Note: the PDK is modified. The flow below ran on IHP SG13G2 with a modified .lib file, in which the cells' delays, pin capacitances and power were randomly rescaled. The results are therefore not those of the original IHP SG13G2. The other PDK files (.lef, .gds, wire RC) are unchanged.

### src/rtl/pipe_stage_reg.sv
// pipe_stage_reg: two-entry skid register (main + skid) between pipeline stages.
// in_ready comes only from registered state, so out_ready has no combinational
// path to the upstream side.
// Optional stall counter: define PIPE_STAGE_PERF_CNT_EN to add the stall_cnt
// port and its saturating counter.
module pipe_stage_reg #(
  parameter int unsigned DATA_W      = 32,
  parameter int unsigned BUBBLE_ZERO = 1,
  parameter int unsigned CNT_W       = 16
) (
  input  logic              clk,
  input  logic              reset,
  input  logic              flush,
  input  logic              in_valid,
  output logic              in_ready,
  input  logic [DATA_W-1:0] in_data,
  output logic              out_valid,
  input  logic              out_ready,
`ifdef PIPE_STAGE_PERF_CNT_EN
  output logic [CNT_W-1:0]  stall_cnt,
`endif
  output logic [DATA_W-1:0] out_data
);

  localparam logic [1:0] EMPTY = 2'd0;
  localparam logic [1:0] BUSY  = 2'd1;
  localparam logic [1:0] FULL  = 2'd2;

  // Reject illegal widths at elaboration time.
  if (DATA_W < 1 || DATA_W > 256 || CNT_W < 1) begin : g_param_check
    $error("pipe_stage_reg: illegal DATA_W=%0d or CNT_W=%0d", DATA_W, CNT_W);
  end

  logic [1:0]        state;
  logic [DATA_W-1:0] main;
  logic [DATA_W-1:0] skid;
  logic [DATA_W-1:0] bubble;

  // Value main takes whenever the stage drains to EMPTY.
  always_comb begin
    bubble = main;
    if (BUBBLE_ZERO != 0) bubble = '0;
  end

  assign in_ready  = (state != FULL);
  assign out_valid = (state != EMPTY);
  assign out_data  = main;

  // State and payload registers; flush overrides every other input.
  always_ff @(posedge clk or negedge reset) begin
    if (!reset) begin
      state <= EMPTY;
      main  <= '0;
      skid  <= '0;
    end else if (flush) begin
      state <= EMPTY;
      main  <= bubble;
      skid  <= '0;
    end else begin
      case (state)
        EMPTY: begin
          if (in_valid) begin
            main  <= in_data;
            state <= BUSY;
          end
        end
        BUSY: begin
          if (in_valid && out_ready) begin
            main <= in_data;
          end else if (!in_valid && out_ready) begin
            main  <= bubble;
            state <= EMPTY;
          end else if (in_valid && !out_ready) begin
            skid  <= in_data;
            state <= FULL;
          end
        end
        FULL: begin
          // in_ready is low here, so in_valid plays no part.
          if (out_ready) begin
            main  <= skid;
            state <= BUSY;
          end
        end
        default: begin
          state <= EMPTY;
          main  <= '0;
          skid  <= '0;
        end
      endcase
    end
  end

`ifdef PIPE_STAGE_PERF_CNT_EN
  // Count stalled edges, saturating at all-ones; only reset clears it.
  always_ff @(posedge clk or negedge reset) begin
    if (!reset) begin
      stall_cnt <= '0;
    end else if (out_valid && !out_ready && (stall_cnt != '1)) begin
      stall_cnt <= stall_cnt + 1'b1;
    end
  end
`endif

endmodule
### config.mk
export PLATFORM = ihp-sg13g2
export DESIGN_NAME = pipe_stage_reg
export DESIGN_NICKNAME = d
export VERILOG_FILES = /design/src/rtl/pipe_stage_reg.sv
export SDC_FILE = /design/constraint.sdc
export NUM_CORES = 1
export LEC_CHECK = 0
export ABC_AREA = 1
export BUFFER_PORTS_ARGS = -buffer_cell sg13g2_buf_2
export CORE_ASPECT_RATIO = 0.6
export CORE_MARGIN = 22
export CORE_UTILIZATION = 51
export DETAILED_ROUTE_END_ITERATION = 8
export LIB_FILES = /design/modified/sg13g2_stdcell_typ_1p20V_25C.lib
export PLACE_DENSITY = 0.78
export SYNTH_ARGS = -nofsm -noshare
export SYNTH_HDL_FRONTEND = slang
export SYNTH_SLANG_ARGS = --single-unit
### constraint.sdc
create_clock -name clk -period 0.89 [get_ports clk]
set_input_delay 0.0445 -clock clk [delete_from_list [all_inputs] [get_ports clk]]
set_output_delay 0.0445 -clock clk [all_outputs]
set_load 0.05 [all_outputs]
### ihp-sg13g2_excerpts/config.mk
# From ihp-sg13g2/config.mk (excerpt)
# A value set with ?= is a default, which the design's own settings replace.
export DONT_USE_CELLS += \
sg13g2_lgcp_1 \
sg13g2_sighold \
sg13g2_slgcp_1 \
sg13g2_dfrbp_2
export CORE_MARGIN ?= 17.5
export PLACE_DENSITY ?= 0.65
export MIN_ROUTING_LAYER    ?= Metal2
export MAX_ROUTING_LAYER    ?= Metal5
### ihp-sg13g2_excerpts/tech.lef
# From ihp-sg13g2/lef/sg13g2_tech.lef (excerpt)
LAYER Metal1
  TYPE ROUTING ;
  DIRECTION HORIZONTAL ;
  PITCH 0.42 ;
  WIDTH 0.16 ;
END Metal1
LAYER Metal2
  TYPE ROUTING ;
  DIRECTION VERTICAL ;
  PITCH 0.48 ;
  WIDTH 0.20 ;
END Metal2
LAYER Metal3
  TYPE ROUTING ;
  DIRECTION HORIZONTAL ;
  PITCH 0.42 ;
  WIDTH 0.20 ;
END Metal3
LAYER Metal4
  TYPE ROUTING ;
  DIRECTION VERTICAL ;
  PITCH 0.48 ;
  WIDTH 0.20 ;
END Metal4
LAYER Metal5
  TYPE ROUTING ;
  DIRECTION HORIZONTAL ;
  PITCH 0.42 ;
  WIDTH 0.20 ;
END Metal5
# From ihp-sg13g2/lef/sg13g2_stdcell.lef (excerpt)
SITE CoreSite
  CLASS CORE ;
  SIZE 0.48 BY 3.78 ;
END CoreSite
### ihp-sg13g2_excerpts/setRC.tcl
# From ihp-sg13g2/setRC.tcl (excerpt)
# kohm/um and pF/um, for estimates until the routed wires are extracted.
set_layer_rc -layer Metal2 -resistance 2.53519E-03 -capacitance 1.69121E-04
set_layer_rc -layer Metal3 -resistance 1.54329E-03 -capacitance 1.82832E-04
set_layer_rc -layer Metal4 -resistance 6.31424E-04 -capacitance 1.66454E-04
set_layer_rc -layer Metal5 -resistance 6.84051E-04 -capacitance 8.57431E-05
set_wire_rc -signal -resistance 2.07259E-03 -capacitance 1.73072E-04
set_wire_rc -clock -resistance 2.48603E-03 -capacitance 1.44812E-04
### ihp-sg13g2_excerpts/modified/cells.lib
/* modified .lib (not the original values) */
/* An excerpt, not the whole library; the values are the modified ones that the flow read. It holds,
   for a selection of cell families, the type with the most total area after synthesis (run 1). It
   also covers part of the worst setup path after layout (run 1). Delay tables are given for some
   arcs of that path, cut to the rows and columns near its slews and loads. Further tables are
   examples, with their first few index points only. Other cells, attributes and tables are omitted.
   */
/* /design/modified/sg13g2_stdcell_typ_1p20V_25C.lib (modified) */
library (sg13g2_stdcell_typ_1p20V_25C) {
  delay_model : table_lookup;
  capacitive_load_unit (1,pf);
  leakage_power_unit : "1pW";
  time_unit : "1ns";
  voltage_unit : "1V";
  nom_voltage : 1.2;
  power_lut_template (POWER_7x7ds1) {
    variable_1 : input_transition_time;
    variable_2 : total_output_net_capacitance;
  }
  lu_table_template (TIMING_DELAY_7x7ds1) {
    variable_1 : input_net_transition;
    variable_2 : total_output_net_capacitance;
  }
  power_lut_template (passive_POWER_7x1ds1) {
    variable_1 : input_transition_time;
  }
  cell (sg13g2_a21oi_1) {
    area : 9.072;
    cell_leakage_power : 133.938;
    pin (Y) {
      direction : "output";
      function : "!((A1*A2)+B1)";
      max_capacitance : 0.3;
      timing () {
        related_pin : "A1";
        timing_sense : negative_unate;
        timing_type : combinational;
        cell_rise (TIMING_DELAY_7x7ds1) {
          index_1 ("0.0186, 0.0966, 0.174");
          index_2 ("0.001, 0.0234");
          values ( \
            "0.0426883, 0.16262", \
            "0.0661095, 0.192157", \
            "0.0789303, 0.216991" \
          );
        }
      }
    }
    pin (A1) {
      direction : "input";
      capacitance : 0.00274267;
    }
    pin (A2) {
      direction : "input";
      capacitance : 0.00277504;
    }
    pin (B1) {
      direction : "input";
      capacitance : 0.00261924;
    }
  }
  cell (sg13g2_buf_16) {
    area : 45.36;
    cell_leakage_power : 1440.81;
    pin (X) {
      direction : "output";
      function : "A";
      max_capacitance : 4.8;
    }
    pin (A) {
      direction : "input";
      capacitance : 0.0180729;
    }
  }
  cell (sg13g2_buf_8) {
    area : 23.5872;
    pin (X) {
      direction : "output";
      function : "A";
      max_capacitance : 2.4;
      timing () {
        related_pin : "A";
        timing_sense : positive_unate;
        timing_type : combinational;
        cell_fall (TIMING_DELAY_7x7ds1) {
          index_1 ("0.0186, 0.0966");
          index_2 ("0.001, 0.1872, 0.312");
          values ( \
            "0.0661928, 0.135013, 0.172517", \
            "0.105208, 0.175299, 0.212865" \
          );
        }
      }
    }
    pin (A) {
      direction : "input";
      capacitance : 0.00907973;
    }
  }
  cell (sg13g2_dfrbpq_1) {
    area : 48.9888;
    cell_leakage_power : 770.879;
    pin (Q) {
      direction : "output";
      function : "IQ";
      max_capacitance : 0.3;
    }
    pin (CLK) {
      direction : "input";
      capacitance : 0.00337901;
      internal_power () {
        rise_power (passive_POWER_7x1ds1) {
          index_1 ("0.0186, 0.0966");
          values ( \
            "0.0113782, 0.0109803" \
          );
        }
      }
    }
    pin (D) {
      direction : "input";
      capacitance : 0.00173194;
    }
    pin (RESET_B) {
      direction : "input";
      capacitance : 0.00620573;
    }
    ff (IQ,IQN) {
      clear : "RESET_B'";
      clocked_on : "CLK";
      next_state : "D";
    }
  }
  cell (sg13g2_dfrbpq_2) {
    area : 50.8032;
    pin (Q) {
      direction : "output";
      function : "IQ";
      max_capacitance : 0.6;
      timing () {
        related_pin : "CLK";
        timing_sense : non_unate;
        timing_type : rising_edge;
        cell_rise (TIMING_DELAY_7x7ds1) {
          index_1 ("0.0186, 0.0966");
          index_2 ("0.001, 0.0468");
          values ( \
            "0.172503, 0.246422", \
            "0.211179, 0.285089" \
          );
        }
      }
    }
    pin (CLK) {
      direction : "input";
      capacitance : 0.00339045;
    }
    pin (D) {
      direction : "input";
      capacitance : 0.0017364;
    }
    pin (RESET_B) {
      direction : "input";
      capacitance : 0.00625948;
    }
    ff (IQ,IQN) {
      clear : "RESET_B'";
      clocked_on : "CLK";
      next_state : "D";
    }
  }
  cell (sg13g2_inv_1) {
    area : 5.4432;
    cell_leakage_power : 76.8639;
    pin (Y) {
      direction : "output";
      function : "!(A)";
      max_capacitance : 0.3;
    }
    pin (A) {
      direction : "input";
      capacitance : 0.00289612;
    }
  }
  cell (sg13g2_inv_4) {
    area : 10.8864;
    pin (Y) {
      direction : "output";
      function : "!(A)";
      max_capacitance : 1.2;
      timing () {
        related_pin : "A";
        timing_sense : negative_unate;
        timing_type : combinational;
        cell_fall (TIMING_DELAY_7x7ds1) {
          index_1 ("0.0186, 0.0966, 0.174");
          index_2 ("0.001, 0.0936");
          values ( \
            "0.0190296, 0.0843737", \
            "0.037417, 0.137682", \
            "0.0467227, 0.177404" \
          );
        }
      }
    }
    pin (A) {
      direction : "input";
      capacitance : 0.0113333;
    }
  }
  cell (sg13g2_nand2_1) {
    area : 7.2576;
    cell_leakage_power : 91.8075;
    pin (Y) {
      direction : "output";
      function : "!(A*B)";
      max_capacitance : 0.3;
      internal_power () {
        related_pin : "B";
        rise_power (POWER_7x7ds1) {
          index_1 ("0.0186, 0.0966");
          index_2 ("0.001, 0.0234, 0.039");
          values ( \
            "0.00189897, 0.0020426, 0.00201857", \
            "0.00175046, 0.00191008, 0.00191514" \
          );
        }
      }
    }
    pin (A) {
      direction : "input";
      capacitance : 0.0031168;
    }
    pin (B) {
      direction : "input";
      capacitance : 0.00321637;
    }
  }
  cell (sg13g2_nand2_2) {
    area : 10.8864;
    pin (Y) {
      direction : "output";
      function : "!(A*B)";
      max_capacitance : 0.6;
      timing () {
        related_pin : "B";
        timing_sense : negative_unate;
        timing_type : combinational;
        cell_fall (TIMING_DELAY_7x7ds1) {
          index_1 ("0.0966, 0.174");
          index_2 ("0.001, 0.0468, 0.078");
          values ( \
            "0.0407224, 0.120809, 0.168526", \
            "0.0502157, 0.143209, 0.193089" \
          );
        }
      }
    }
    pin (A) {
      direction : "input";
      capacitance : 0.00603895;
    }
    pin (B) {
      direction : "input";
      capacitance : 0.00617018;
    }
  }
  cell (sg13g2_nor2_2) {
    area : 10.8864;
    pin (Y) {
      direction : "output";
      function : "!(A+B)";
      max_capacitance : 0.3;
      timing () {
        related_pin : "A";
        timing_sense : negative_unate;
        timing_type : combinational;
        cell_rise (TIMING_DELAY_7x7ds1) {
          index_1 ("0.0186, 0.0966, 0.174");
          index_2 ("0.0234, 0.039, 0.0648");
          values ( \
            "0.0923966, 0.131857, 0.19683", \
            "0.119101, 0.159254, 0.224595", \
            "0.139835, 0.18233, 0.248971" \
          );
        }
      }
    }
    pin (A) {
      direction : "input";
      capacitance : 0.00551315;
    }
    pin (B) {
      direction : "input";
      capacitance : 0.0053241;
    }
  }
  cell (sg13g2_nor2b_1) {
    area : 9.072;
    cell_leakage_power : 194.084;
    pin (Y) {
      direction : "output";
      function : "!(A+!B_N)";
      max_capacitance : 0.3;
      internal_power () {
        related_pin : "B_N";
        rise_power (POWER_7x7ds1) {
          index_1 ("0.0186, 0.0966");
          index_2 ("0.001, 0.0234, 0.039");
          values ( \
            "0.00436584, 0.0045332, 0.00452125", \
            "0.00426615, 0.00448037, 0.00457411" \
          );
        }
      }
    }
    pin (A) {
      direction : "input";
      capacitance : 0.00277731;
    }
    pin (B_N) {
      direction : "input";
      capacitance : 0.00215263;
    }
  }
  cell (sg13g2_o21ai_1) {
    area : 9.072;
    cell_leakage_power : 222.886;
    pin (Y) {
      direction : "output";
      function : "!((A1+A2)*B1)";
      max_capacitance : 0.3;
      timing () {
        related_pin : "A2";
        timing_sense : negative_unate;
        timing_type : combinational;
        cell_rise (TIMING_DELAY_7x7ds1) {
          index_1 ("0.0186, 0.0966, 0.174");
          index_2 ("0.001, 0.0234");
          values ( \
            "0.0567293, 0.209873", \
            "0.0852605, 0.244432", \
            "0.105286, 0.278191" \
          );
        }
      }
    }
    pin (A1) {
      direction : "input";
      capacitance : 0.00401214;
    }
    pin (A2) {
      direction : "input";
      capacitance : 0.00397531;
    }
    pin (B1) {
      direction : "input";
      capacitance : 0.00381946;
    }
  }
}
# results with the modified .lib
## Word level (Yosys, flattened, before mapping)

Cells that the tools add are included.

- Word-level logic and storage cells: 43
- Bits in registers: 66
- Output and inout bits: 34
- Bits of input ports: 37

- Mux-type cells: 18
- Reduce and logical (&&, ||, !) cells: 11
- Equality and inequality tests: 11

Operators with widths:

| operator | number |
|---|---|
| $mux W32 | 9 |
| $pmux W32 S3 | 1 |
| $pmux W32 S2 | 1 |
| $ne A3 B3 Y1 const B | 5 |
| $mux W2 | 6 |
| $ne A4 B4 Y1 const B | 2 |
| $reduce_and A4 Y1 | 2 |
| $pmux W2 S3 | 1 |
| $logic_and A1 B1 Y1 | 3 |
| $reduce_and A3 Y1 | 1 |
| $eq A2 B1 Y1 const B | 1 |
| $eq A2 B2 Y1 const B | 1 |
| $logic_not A1 Y1 | 2 |
| $logic_not A2 Y1 | 1 |
| $ne A2 B1 Y1 const B | 1 |
| $ne A2 B2 Y1 const B | 1 |
| $reduce_bool A2 Y1 | 1 |
| $reduce_or A2 Y1 | 1 |

## Logic depth before layout (Yosys ltp)

Gate-level depths: netlist (run 1).

- Depth after elaboration: 7
- Depth in mapped cells: 11
- Gate-level depth less buffers: 7

## Worst setup path after synthesis (run 1)

Ideal clock, no wire load.

- Path type: reg2reg
- From: reg state[1]
- To: reg main[11], in the netlist out_data[11]
- Cell stages (with the launch flop): 11
- Required time: 0.772 ns
- Period minus slack after synthesis: 0.967 ns
- Arrival: 0.848 ns
- Path slack: -0.077 ns
- Buffers on the path: 4
- Cells stage by stage: dfrbpq_1 buf_8 nor2_1 nand2_1 nand3_1 buf_8 nor2b_2 buf_8 buf_16 nand2_2 nand2_1

- Word-level cells in the longest chain between the ends: 3
- Elaborated cells between the ends (all ways): 9

Ends and longest elaborated chain:

| item | line | source |
|---|---|---|
| start: declaration | 34 | `logic [1:0] state;` |
| start signal: assignment | 52 | `state <= EMPTY;` |
| start signal: assignment | 56 | `state <= EMPTY;` |
| start signal: assignment | 64 | `state <= BUSY;` |
| $eq A2 B1 Y1 (tied with other cells) | 60 | `case (state)` |
| $ne A4 B4 Y1 (no source line) (tied with other cells) | n/a |  |
| $reduce_and A3 Y1 (no source line) / $mux W32 (equally long branches) | n/a |  |
| end signal: assignment | 57 | `main <= bubble;` |
| end signal: assignment | 63 | `main <= in_data;` |
| end signal: assignment | 69 | `main <= in_data;` |
| end: declaration | 35 | `logic [DATA_W-1:0] main;` |

Several ways; a longest one is shown, not always the timed one.
A chain may end at the register's enable or synchronous reset.

## Worst setup path after layout (run 1)

- From: reg state[1]
- To: reg main[3], in the netlist out_data[3]

Same word-level chain as after synthesis.

## Cells and area after synthesis (run 1), for the excerpt's cell types

Cells by type:

| library cell | number | total area (um^2) |
|---|---|---|
| dfrbpq_1 | 66 | 3,233.3 |
| nand2_1 | 199 | 1,444.3 |
| nand2_2 | 31 | 337.5 |
| nor2b_1 | 28 | 254.0 |
| o21ai_1 | 28 | 254.0 |
| inv_1 | 30 | 163.3 |
| buf_16 | 3 | 136.1 |
| buf_8 | 4 | 94.3 |
| inv_4 | 2 | 21.8 |
| nor2_2 | 2 | 21.8 |
| a21oi_1 | 1 | 9.1 |
| types not in the excerpt (10) | 44 | 397.4 |
| total | 438 | 6,366.7 |

## Worst setup path after layout (run 1), arc by arc

Loads are pin plus wire capacitance. Wire resistance can move a delay away from a plain table lookup.

- Path type: reg2reg
- Clock arrival at the launching flip-flop: 0.3180 ns

Arc by arc:

| library cell | arc | edges | wire delay to the input (ns) | input slew (ns) | fanout | load capacitance (pF) | arc delay (ns) |
|---|---|---|---|---|---|---|---|
| dfrbpq_2 | CLK to Q | rise to rise | 0.0000 | 0.0298 | 5 | 0.0316 | 0.2272 |
| inv_4 | A to Y | rise to fall | 0.0004 | 0.0773 | 2 | 0.0118 | 0.0435 |
| nor2_2 | A to Y | fall to rise | 0.0001 | 0.0285 | 3 | 0.0259 | 0.1020 |
| inv_4 | A to Y | rise to fall | 0.0003 | 0.1075 | 2 | 0.0290 | 0.0700 |
| buf_8 | A to X | fall to fall | 0.0003 | 0.0495 | 7 | 0.0716 | 0.1070 |
| buf_8 | A to X | fall to fall | 0.0018 | 0.0442 | 8 | 0.0524 | 0.0976 |
| o21ai_1 | A2 to Y | fall to rise | 0.0005 | 0.0362 | 1 | 0.0135 | 0.1496 |
| nand2_2 | B to Y | rise to fall | 0.0002 | 0.1585 | 1 | 0.0107 | 0.0675 |
| nand2_2 | A to Y | fall to rise | 0.0002 | 0.0404 | 1 | 0.0058 | 0.0236 |

- Arrival: 1.2098 ns
- Required time: 1.0900 ns
- Path slack: -0.1198 ns

# results with the modified .lib
==> metrics, run 1 <==
area grow syn2layout 49.8%; Worst-path clk slew 0.03 ns; share of layout cells above drive strength 1 0.341; reg2reg start state[1]; # rows 22; final setup fails 61; Req. time, crit path 1.09 ns; hpwl dp 10900 um; Mapped Cells 438; Register-to-Register Path Depth 8; worst clock skew 0.00476 ns; commonest non-fill, non-tap cells in the layout nand2_1, buf_2, dfrbpq_1; FF-to-FF End out_data[3]; worst-path maximum fanout 8; drt total wl 16600 um; vias in the first global route around 3600; max-slew violation count 0; NumNets Final around 660; WL/cell 26.2 um; DRT Pass-1 Iters 4; total global routing overflow 0; Setup CP Type reg -> reg; TritonCTS clock tree done; Syn Area/Cell between 10 and 15 um^2; ratio of final minimum period to clock period 1.13; dpl ws -0.142 ns; LEAKAGE 392 nW; routed vias/inst 5.72; antenna-violating nets left 0; placed cells 561; failing checks max-fanout violations, negative setup slack; type of destination of the critical path register; Final Non-Filler Cells 633; CP Launch Type register; Slew @ Worst Pin 0.288 ns; Core ar. about 12000 um^2; Setup crit end out_data[3]; Seq cells post-synth between 60 and 70; ant diodes 0; Fmax achieved approximately 990 MHz; register area share after synthesis 0.508; RSZ-0062 raised after global routing yes; Critical Path AT between 1 and 1.5 ns; Layout fillers 439; setup ws final -0.120 ns; via count 3619; largest net degree at the start of global routing 17; power per cell area 1190 nW/um^2; Die Wd 188 um; Starting Density 0.532; max cap viols 0; synthesized area about 6400 um^2; drt drc 0; initial antenna violation count 0; worst reg2reg setup slack -0.12 ns; TritonCTS Sinks 66; number of buffers created by CTS 17; DIE HEIGHT 131 um; syn_nets 475; Tapcells 0; number of DRC markers in iteration 0 around 250; H-tree depth 4; max-fanout violation count 1; leading cell type in the layout, fill and taps excluded nand2_1; Die ar. 24600 um^2; status finished, violations left; Tmin final 1.01 ns; io pins 71; Final Power 0.0114 W; PortBufs 70; RePlAce Congestion 0.524; post-synth cell types 21; VDD IR max 17500 uV; Skew-Pair Late Insertion Delay 0.32 ns; worst min path class in -> reg; crit path launch state[1]; Fin. Hold Viols 0; Fin Setup TNS -4.20 ns; Slew Limit Headroom 0.885; Total GRT Usage 0.0856; first-pass GRT wire length 24000 um; Clock Root Buffer buf_8; Max clock buf depth 2; Synth Warn # 1
-- cell type report --
type	count	area (um^2)	area share
Sequential cell	66	3240	0.339
Multi-Input combinational cell	315	2660	0.279
Clock buffer	31	953	0.0999
Inverter	33	198	0.0207
Timing Repair Buffer	188	2490	0.261
-- cells by family (layout without fill, tap and decap cells) --
kind of cell | Yosys count | in the layout | synth area share
simple gates | 286 | 286 | 0.363
flops | 66 | 66 | 0.508
buf+inv | 57 | 252 | 0.0875
compound gates | 29 | 29 | 0.0413
-- worst max-delay path, stage by stage, from the launching register on --
cell      delay, ns
dfrbpq_2       0.23
inv_4          0.04
nor2_2         0.10
inv_4          0.07
buf_8          0.11
buf_8          0.10
o21ai_1        0.15
nand2_2        0.07
nand2_2        0.02
-- synthesized netlist by cell type (all sizes together) --
master | instances | area, um^2
nor2b | 29 | 267
nand3b | 2 | 25.4
nand3 | 6 | 54.4
buf | 24 | 365
inv | 33 | 192
nand4 | 10 | 109
o21ai | 28 | 254
a21oi | 1 | 9.07
nor2 | 7 | 58.1
nand2b | 2 | 18.1
dfrbpq | 66 | 3230
nand2 | 230 | 1780
-- worst min-delay path by stage --
stage,slack [ns],from,endpoint,cells past startpoint
floorplan,0.13,in_data[21],skid[21],2
global placement,0.21,in_data[0],skid[0],3
detailed placement,0.21,in_data[16],skid[16],3
CTS,0.009,out_ready,state[1],6
global route,0.02,reset,out_data[29],1
finish,0.03,in_data[30],out_data[30],6
-- report_power, final --
| part | switching, W | total [W] | internal [W] |
|---|---|---|---|
| logic | 0.00132 | 0.00224 | 0.000917 |
| registers | 0.000164 | 0.00485 | 0.00469 |
| clock network | 0.00123 | 0.00426 | 0.00303 |
-- sequential cells by signal, summed over array words and instances, names as in the netlist --
| register | flops |
|---|---|
| out_data | 32 |
| skid | 32 |
| state | 2 |
-- routing by layer --
metal | vias up | wire length [um] | global-route usage
Metal2 | 1671 | 7990 | 0.204
Metal1 | 1777 | - | -
Metal3 | 169 | 7360 | 0.141
Metal5 | - | 3 | 0
Metal4 | 2 | 1250 | 0.00472
-- metrics by stage --
| stage | hold slack [ns] | cell area (um^2) | util |
|---|---|---|---|
| global placement | 0.212 | 7600 | 0.635 |
| floorplan | 0.128 | 6380 | - |
| CTS | 0.00923 | 9220 | 0.770 |
| detailed placement | 0.209 | 7600 | 0.635 |
| global route | 0.0159 | 9540 | 0.796 |
| finish | 0.0289 | 9540 | 0.796 |
-- repair_timing --
action | in CTS | in global routing
setup buffers | 4 | 8
pin swaps | 4 | 7
endpoints found under the setup margin | 66 | 66
hold buffers | 30 | 0
resized for setup | 24 | 37
endpoints found under the hold margin | 35 | 0
cloned | 0 | 0
(Power assumes the default switching activity.)
==> run 2, diff against run 1 <==
RECOVER_POWER = 25   (was default)
# results with the modified .lib
==> metrics, run 2 (synthesized netlist as in run 1, its figures left out) <==
Tmin final 1.00 ns (was 1.01 ns); final setup fails 61 (unchanged); cell family with most CP delay buffers and inverters (unchanged); Skew-Pair Late Insertion Delay 0.32 ns (about the same); max-slew violation count 0 (unchanged); H-tree depth 4 (unchanged); RePlAce Congestion 0.524 (unchanged); Slew Limit Headroom 0.878 (was 0.885); ratio of final minimum period to clock period 1.13 (about the same); hpwl dp 10900 um (unchanged); WL/cell 26.2 um (about the same); crit path max-delay cell type dfrbpq_2 (unchanged); first-pass GRT wire length 24000 um (unchanged); Slew @ Worst Pin 0.305 ns (was 0.288 ns); max-fanout violation count 1 (unchanged); worst clock skew 0.00770 ns (was 0.00476 ns); max cap viols 0 (unchanged); VDD IR max 17900 uV (was 17500 uV); # rows 22 (unchanged); commonest non-fill, non-tap cells in the layout nand2_1, buf_2, dfrbpq_1 (unchanged); Critical Path AT 1.20 ns (was 1.21 ns); Setup CP Type reg -> reg (unchanged); total global routing overflow 0 (unchanged); drt drc 0 (unchanged); number of DRC markers in iteration 0 250 (was 249); CP Launch Type register (unchanged); type of destination of the critical path register (unchanged); setup ws final -0.113 ns (was -0.120 ns); CP max stage delay 0.23 ns (about the same); NumNets Final 658 (unchanged); cell area after placement 7600 um^2 (unchanged); routed wl Metal4 1100 um (was 1250 um); share of layout cells above drive strength 1 0.333 (was 0.341); Die Wd 188 um (unchanged); CP cell instances inv_4, nor2_2, inv_4, buf_8, buf_8, o21ai_1, nand2_2, nand2_2 (unchanged); drt total wl 16600 um (about the same); TritonCTS clock tree done (unchanged); Max clock buf depth 2 (unchanged); Die ar. 24600 um^2 (unchanged); DIE HEIGHT 131 um (unchanged); PortBufs 70 (unchanged); routed vias/inst 5.69 (was 5.72); Clock Root Buffer buf_8 (unchanged); buffer and inverter count on the worst path 4 (unchanged); Worst-path clk slew 0.03 ns (about the same); ant diodes 0 (unchanged); TritonCTS Sinks 66 (unchanged); io pins 71 (unchanged); FF/Latch Area 3240 um^2 (unchanged); DR WL Metal3 7320 um (was 7360 um); Req. time, crit path 1.09 ns (about the same); final non-filler cell area 9480 um^2 (was 9540 um^2); WL Metal2 8130 um (was 7990 um); worst min path class in -> reg (unchanged); worst-path maximum fanout 8 (unchanged); RSZ-0062 raised after global routing yes (unchanged); antenna-violating nets left 0 (unchanged); largest net degree at the start of global routing 17 (unchanged); power per cell area 1200 nW/um^2 (was 1190 nW/um^2); Final Power 0.0113 W (was 0.0114 W); Starting Density 0.532 (unchanged); Fin. Hold Viols 0 (unchanged); Tapcells 0 (unchanged); vias in the first global route 3576 (unchanged); Layout fillers 446 (was 439); Core ar. 12000 um^2 (unchanged); initial antenna violation count 0 (unchanged); via count 3603 (was 3619); leading cell type in the layout, fill and taps excluded nand2_1 (unchanged); failing checks max-fanout violations, negative setup slack (unchanged); area grow syn2layout 48.9% (was 49.8%); LEAKAGE 396 nW (was 392 nW); status finished, violations left (unchanged); Fmax achieved 997 MHz (was 990 MHz); number of buffers created by CTS 17 (unchanged); multi-input logic area 2660 um^2 (unchanged); DRT Pass-1 Iters 4 (unchanged); Total GRT Usage 0.0856 (unchanged)
## run 2: layer usage
layer / part of all wire / vias to the layer above / GRT usage
Metal3: 0.44 / 161 / 0.141
Metal1: - / 1776 / -
Metal4: 0.066 / 5 / 0.00472
Metal5: 0.0010 / - / 0
Metal2: 0.49 / 1661 / 0.204
## run 2: cell type report
| cell class | count | area share |
|---|---|---|
| sequential | 66 | 0.342 |
| multi-input combinational | 315 | 0.281 |
| timing repair buffer | 188 | 0.256 |
| clock buffer | 31 | 0.100 |
| inverter | 33 | 0.0209 |
## run 2: power breakdown
part	total, W	switching [W]	internal, W
sequential	0.00485	0.000165	0.00469
combinational	0.00223	0.00132	0.000906
clock	0.00426	0.00123	0.00303
## run 2: tightest hold or removal path: cells and delay by family
kind	cells	cell delay, ns
buffers and inverters	2	0.13
AND/OR/NAND/NOR	3	0.13
## run 2: through the flow
| stage | instances | worst slack, ns | hold WS, ns | setup TNS, ns | utilization |
|---|---|---|---|---|---|
| 6_report | 633 | -0.113 | 0.0304 | -3.96 | 0.792 |
| 5_1_grt | 633 | -0.174 | 0.0159 | -5.94 | 0.792 |
| 4_1_cts | 626 | -0.0689 | 0.00923 | -0.801 | 0.770 |
| 3_5_place_dp | 561 | -0.142 | 0.209 | -3.04 | 0.635 |
| 3_3_place_gp | 561 | -0.102 | 0.212 | -1.61 | 0.635 |
| 2_1_floorplan | 438 | -0.0410 | 0.128 | -1.23 | - |
## run 2: path summary, 6_finish.rpt
path,slack (ns),depth (start not counted),from,to
worst max-delay path,-0.11,8,state[1],out_data[3]
worst max register to register,-0.11,8,state[1],out_data[3]
max in group asynchronous,0.15,3,reset,out_data[5]
worst min-delay path,0.03,5,in_data[2],skid[2]
min in group asynchronous,0.11,1,reset,skid[26]
worst min register to register,0.27,2,skid[26],skid[26]
## run 2: timing repair
item	4_1_cts	5_1_grt
gates resized for setup	24	37
setup endpoints to repair	66	66
pin swaps	4	7
hold endpoints to repair	35	0
hold buffers	30	0
setup buffers	4	8
==> run 3, diff against run 2 <==
CAP_MARGIN = 10   (was default)
CORE_UTILIZATION = 60   (was 51)
PLACE_DENSITY = 0.87   (was 0.78)
SKIP_CTS_REPAIR_TIMING = 1   (was default)
clock period = 1.18 ns   (was 0.89 ns; I/O delays follow)
# results with the modified .lib
==> metrics, run 3 (synthesized netlist as in run 1, its figures left out) <==
TritonCTS clock tree done (unchanged); power per cell area 856 nW/um^2 (was 1200 nW/um^2); RSZ-0062 raised after global routing yes (unchanged); CP Launch Type register (unchanged); Skew-Pair Late Insertion Delay 0.36 ns (was 0.32 ns); total global routing overflow 0 (unchanged); type of destination of the critical path register (unchanged); DRT Pass-1 Iters 5 (was 4); routed wl Metal4 1750 um (was 1100 um); Fin Setup TNS -0.0216 ns (was -3.96 ns); RePlAce Congestion 0.541 (was 0.524); number of DRC markers in iteration 0 372 (was 250); final setup fails 1 (was 61); number of buffers created by CTS 17 (unchanged); failing checks max-fanout violations, negative setup slack (unchanged); Fin. Hold Viols 0 (unchanged); status finished, violations left (unchanged); commonest non-fill, non-tap cells in the layout nand2_1, buf_2, dfrbpq_1 (unchanged); cell area after placement 7160 um^2 (was 7600 um^2); share of layout cells above drive strength 1 0.241 (was 0.333); ant diodes 0 (unchanged); DR WL Metal3 7080 um (was 7320 um); Tmin final 1.20 ns (was 1.00 ns); Sw Ratio 0.258 (was 0.240); LEAKAGE 268 nW (was 396 nW); drt drc 0 (unchanged); Fmax achieved 832 MHz (was 997 MHz); WL Metal2 7920 um (was 8130 um); Final Non-Filler Cells 614 (was 633); Die Wd 177 um (was 188 um); initial antenna violation count 0 (unchanged); worst-path maximum fanout 8 (unchanged); leading cell type in the layout, fill and taps excluded nand2_1 (unchanged); CP cell instances inv_2, nor2_2, inv_4, buf_1, buf_2, o21ai_1, nand2_2, nand2_1 (was inv_4, nor2_2, inv_4, buf_8, buf_8, o21ai_1, nand2_2, nand2_2); setup ws final -0.0216 ns (was -0.113 ns); max-slew violation count 0 (unchanged); drt total wl 16800 um (was 16600 um); Slew @ Worst Pin 0.300 ns (was 0.305 ns); Reg power frac 0.512 (was 0.428); max-fanout violation count 1 (unchanged); largest net degree at the start of global routing 17 (unchanged); clock power share 0.297 (was 0.376); via count 3714 (was 3603); vias in the first global route 3302 (was 3576); Core ar. 10000 um^2 (was 12000 um^2); Starting Density 0.636 (was 0.532); Critical Path AT 1.45 ns (was 1.20 ns); Req. time, crit path 1.43 ns (was 1.09 ns); crit path max-delay cell type dfrbpq_2 (unchanged); routed vias/inst 6.05 (was 5.69); TritonCTS Sinks 66 (unchanged); H-tree depth 4 (unchanged); Internal Dissipation 0.00531 W (was 0.00862 W); cell family with most CP delay buffers and inverters (unchanged); ratio of final minimum period to clock period 1.02 (was 1.13); Worst-path clk slew 0.04 ns (was 0.03 ns); Clock Root Buffer buf_4 (was buf_8); PortBufs 70 (unchanged); Comb power frac 0.191 (was 0.196); worst min path class in -> reg (unchanged); Die ar. 21900 um^2 (was 24600 um^2); WL/cell 27.4 um (was 26.2 um); Total GRT Usage 0.0863 (was 0.0856); area grow syn2layout 31.2% (was 48.9%); # rows 20 (was 22); buffer and inverter count on the worst path 4 (unchanged); CP max stage delay 0.24 ns (was 0.23 ns); DIE HEIGHT 124 um (was 131 um); VDD IR max 30800 uV (was 17900 uV); WHS 0.0318 ns (was 0.0304 ns); hpwl dp 10300 um (was 10900 um); Slew Limit Headroom 0.881 (was 0.878); final non-filler cell area 8350 um^2 (was 9480 um^2); io pins 71 (unchanged); first-pass GRT wire length 21600 um (was 24000 um); max cap viols 0 (unchanged); antenna-violating nets left 0 (unchanged); Setup CP Type reg -> reg (unchanged); final design utilization 0.834 (was 0.792); Max clock buf depth 2 (unchanged); P_sw 0.00185 W (was 0.00272 W); placed cells 543 (was 561); Tapcells 0 (unchanged); NumNets Final 639 (was 658); worst clock skew 0.00434 ns (was 0.00770 ns)
[run 3: changes by cell type in the layout (fill, tap and decap cells not counted), moves of 4 or more]
cell	change
buf_4	-4
buf_1	+13
buf_8	-6
nand2_2	-20
buf_16	-21
dlygate4sd3_1	+5
buf_2	-6
nand2_1	+20
[run 3: per-layer routing]
layer / GRT usage / part of all wire
Metal5: 0 / 0.0053
Metal2: 0.198 / 0.47
Metal3: 0.148 / 0.42
Metal4: 0.00431 / 0.10
[run 3: final timing paths]
| kind | from | endpoint | slack [ns] | cells past startpoint |
|---|---|---|---|---|
| setup / recovery | state[1] | out_data[19] | -0.02 | 8 |
| hold / removal | in_valid | out_data[10] | 0.03 | 6 |
| setup reg to reg | state[1] | out_data[19] | -0.02 | 8 |
| hold reg to reg | skid[30] | skid[30] | 0.27 | 2 |
| max in group asynchronous | reset | out_data[21] | 0.09 | 5 |
| min in group asynchronous | reset | out_data[29] | 0.34 | 2 |
[run 3: per-stage QoR]
stage          total power, W  setup WS, ns
2_1_floorplan         0.00452         0.213
3_3_place_gp          0.00486         0.153
3_5_place_dp          0.00490        0.0512
4_1_cts               0.00700        -0.110
5_1_grt               0.00736       -0.0727
6_report              0.00715       -0.0216
[run 3: layout make-up]
cell class	count	area [um^2]
multi-input cells	315	2580
flip-flops and latches	66	3240
clock buffers	31	595
fillers	347	1660
repair buffers	169	1750
inverters	33	192
[run 3: worst register-to-register path, stage delays in order, from the launching register on]
cell and delay [ns]:
dfrbpq_2 0.24, inv_2 0.08, nor2_2 0.11, inv_4 0.07, buf_1 0.13, buf_2 0.16, o21ai_1 0.19, nand2_2 0.07
nand2_1 0.04
[run 3: power by group through the flow]
stage / registers (W) / logic, W / clock network, W
floorplan: 0.00390 / 0.000625 / 0
finish: 0.00366 / 0.00137 / 0.00212
CTS: 0.00365 / 0.00124 / 0.00211
global route: 0.00368 / 0.00146 / 0.00222
global placement: 0.00367 / 0.00119 / 0
detailed placement: 0.00367 / 0.00122 / 0
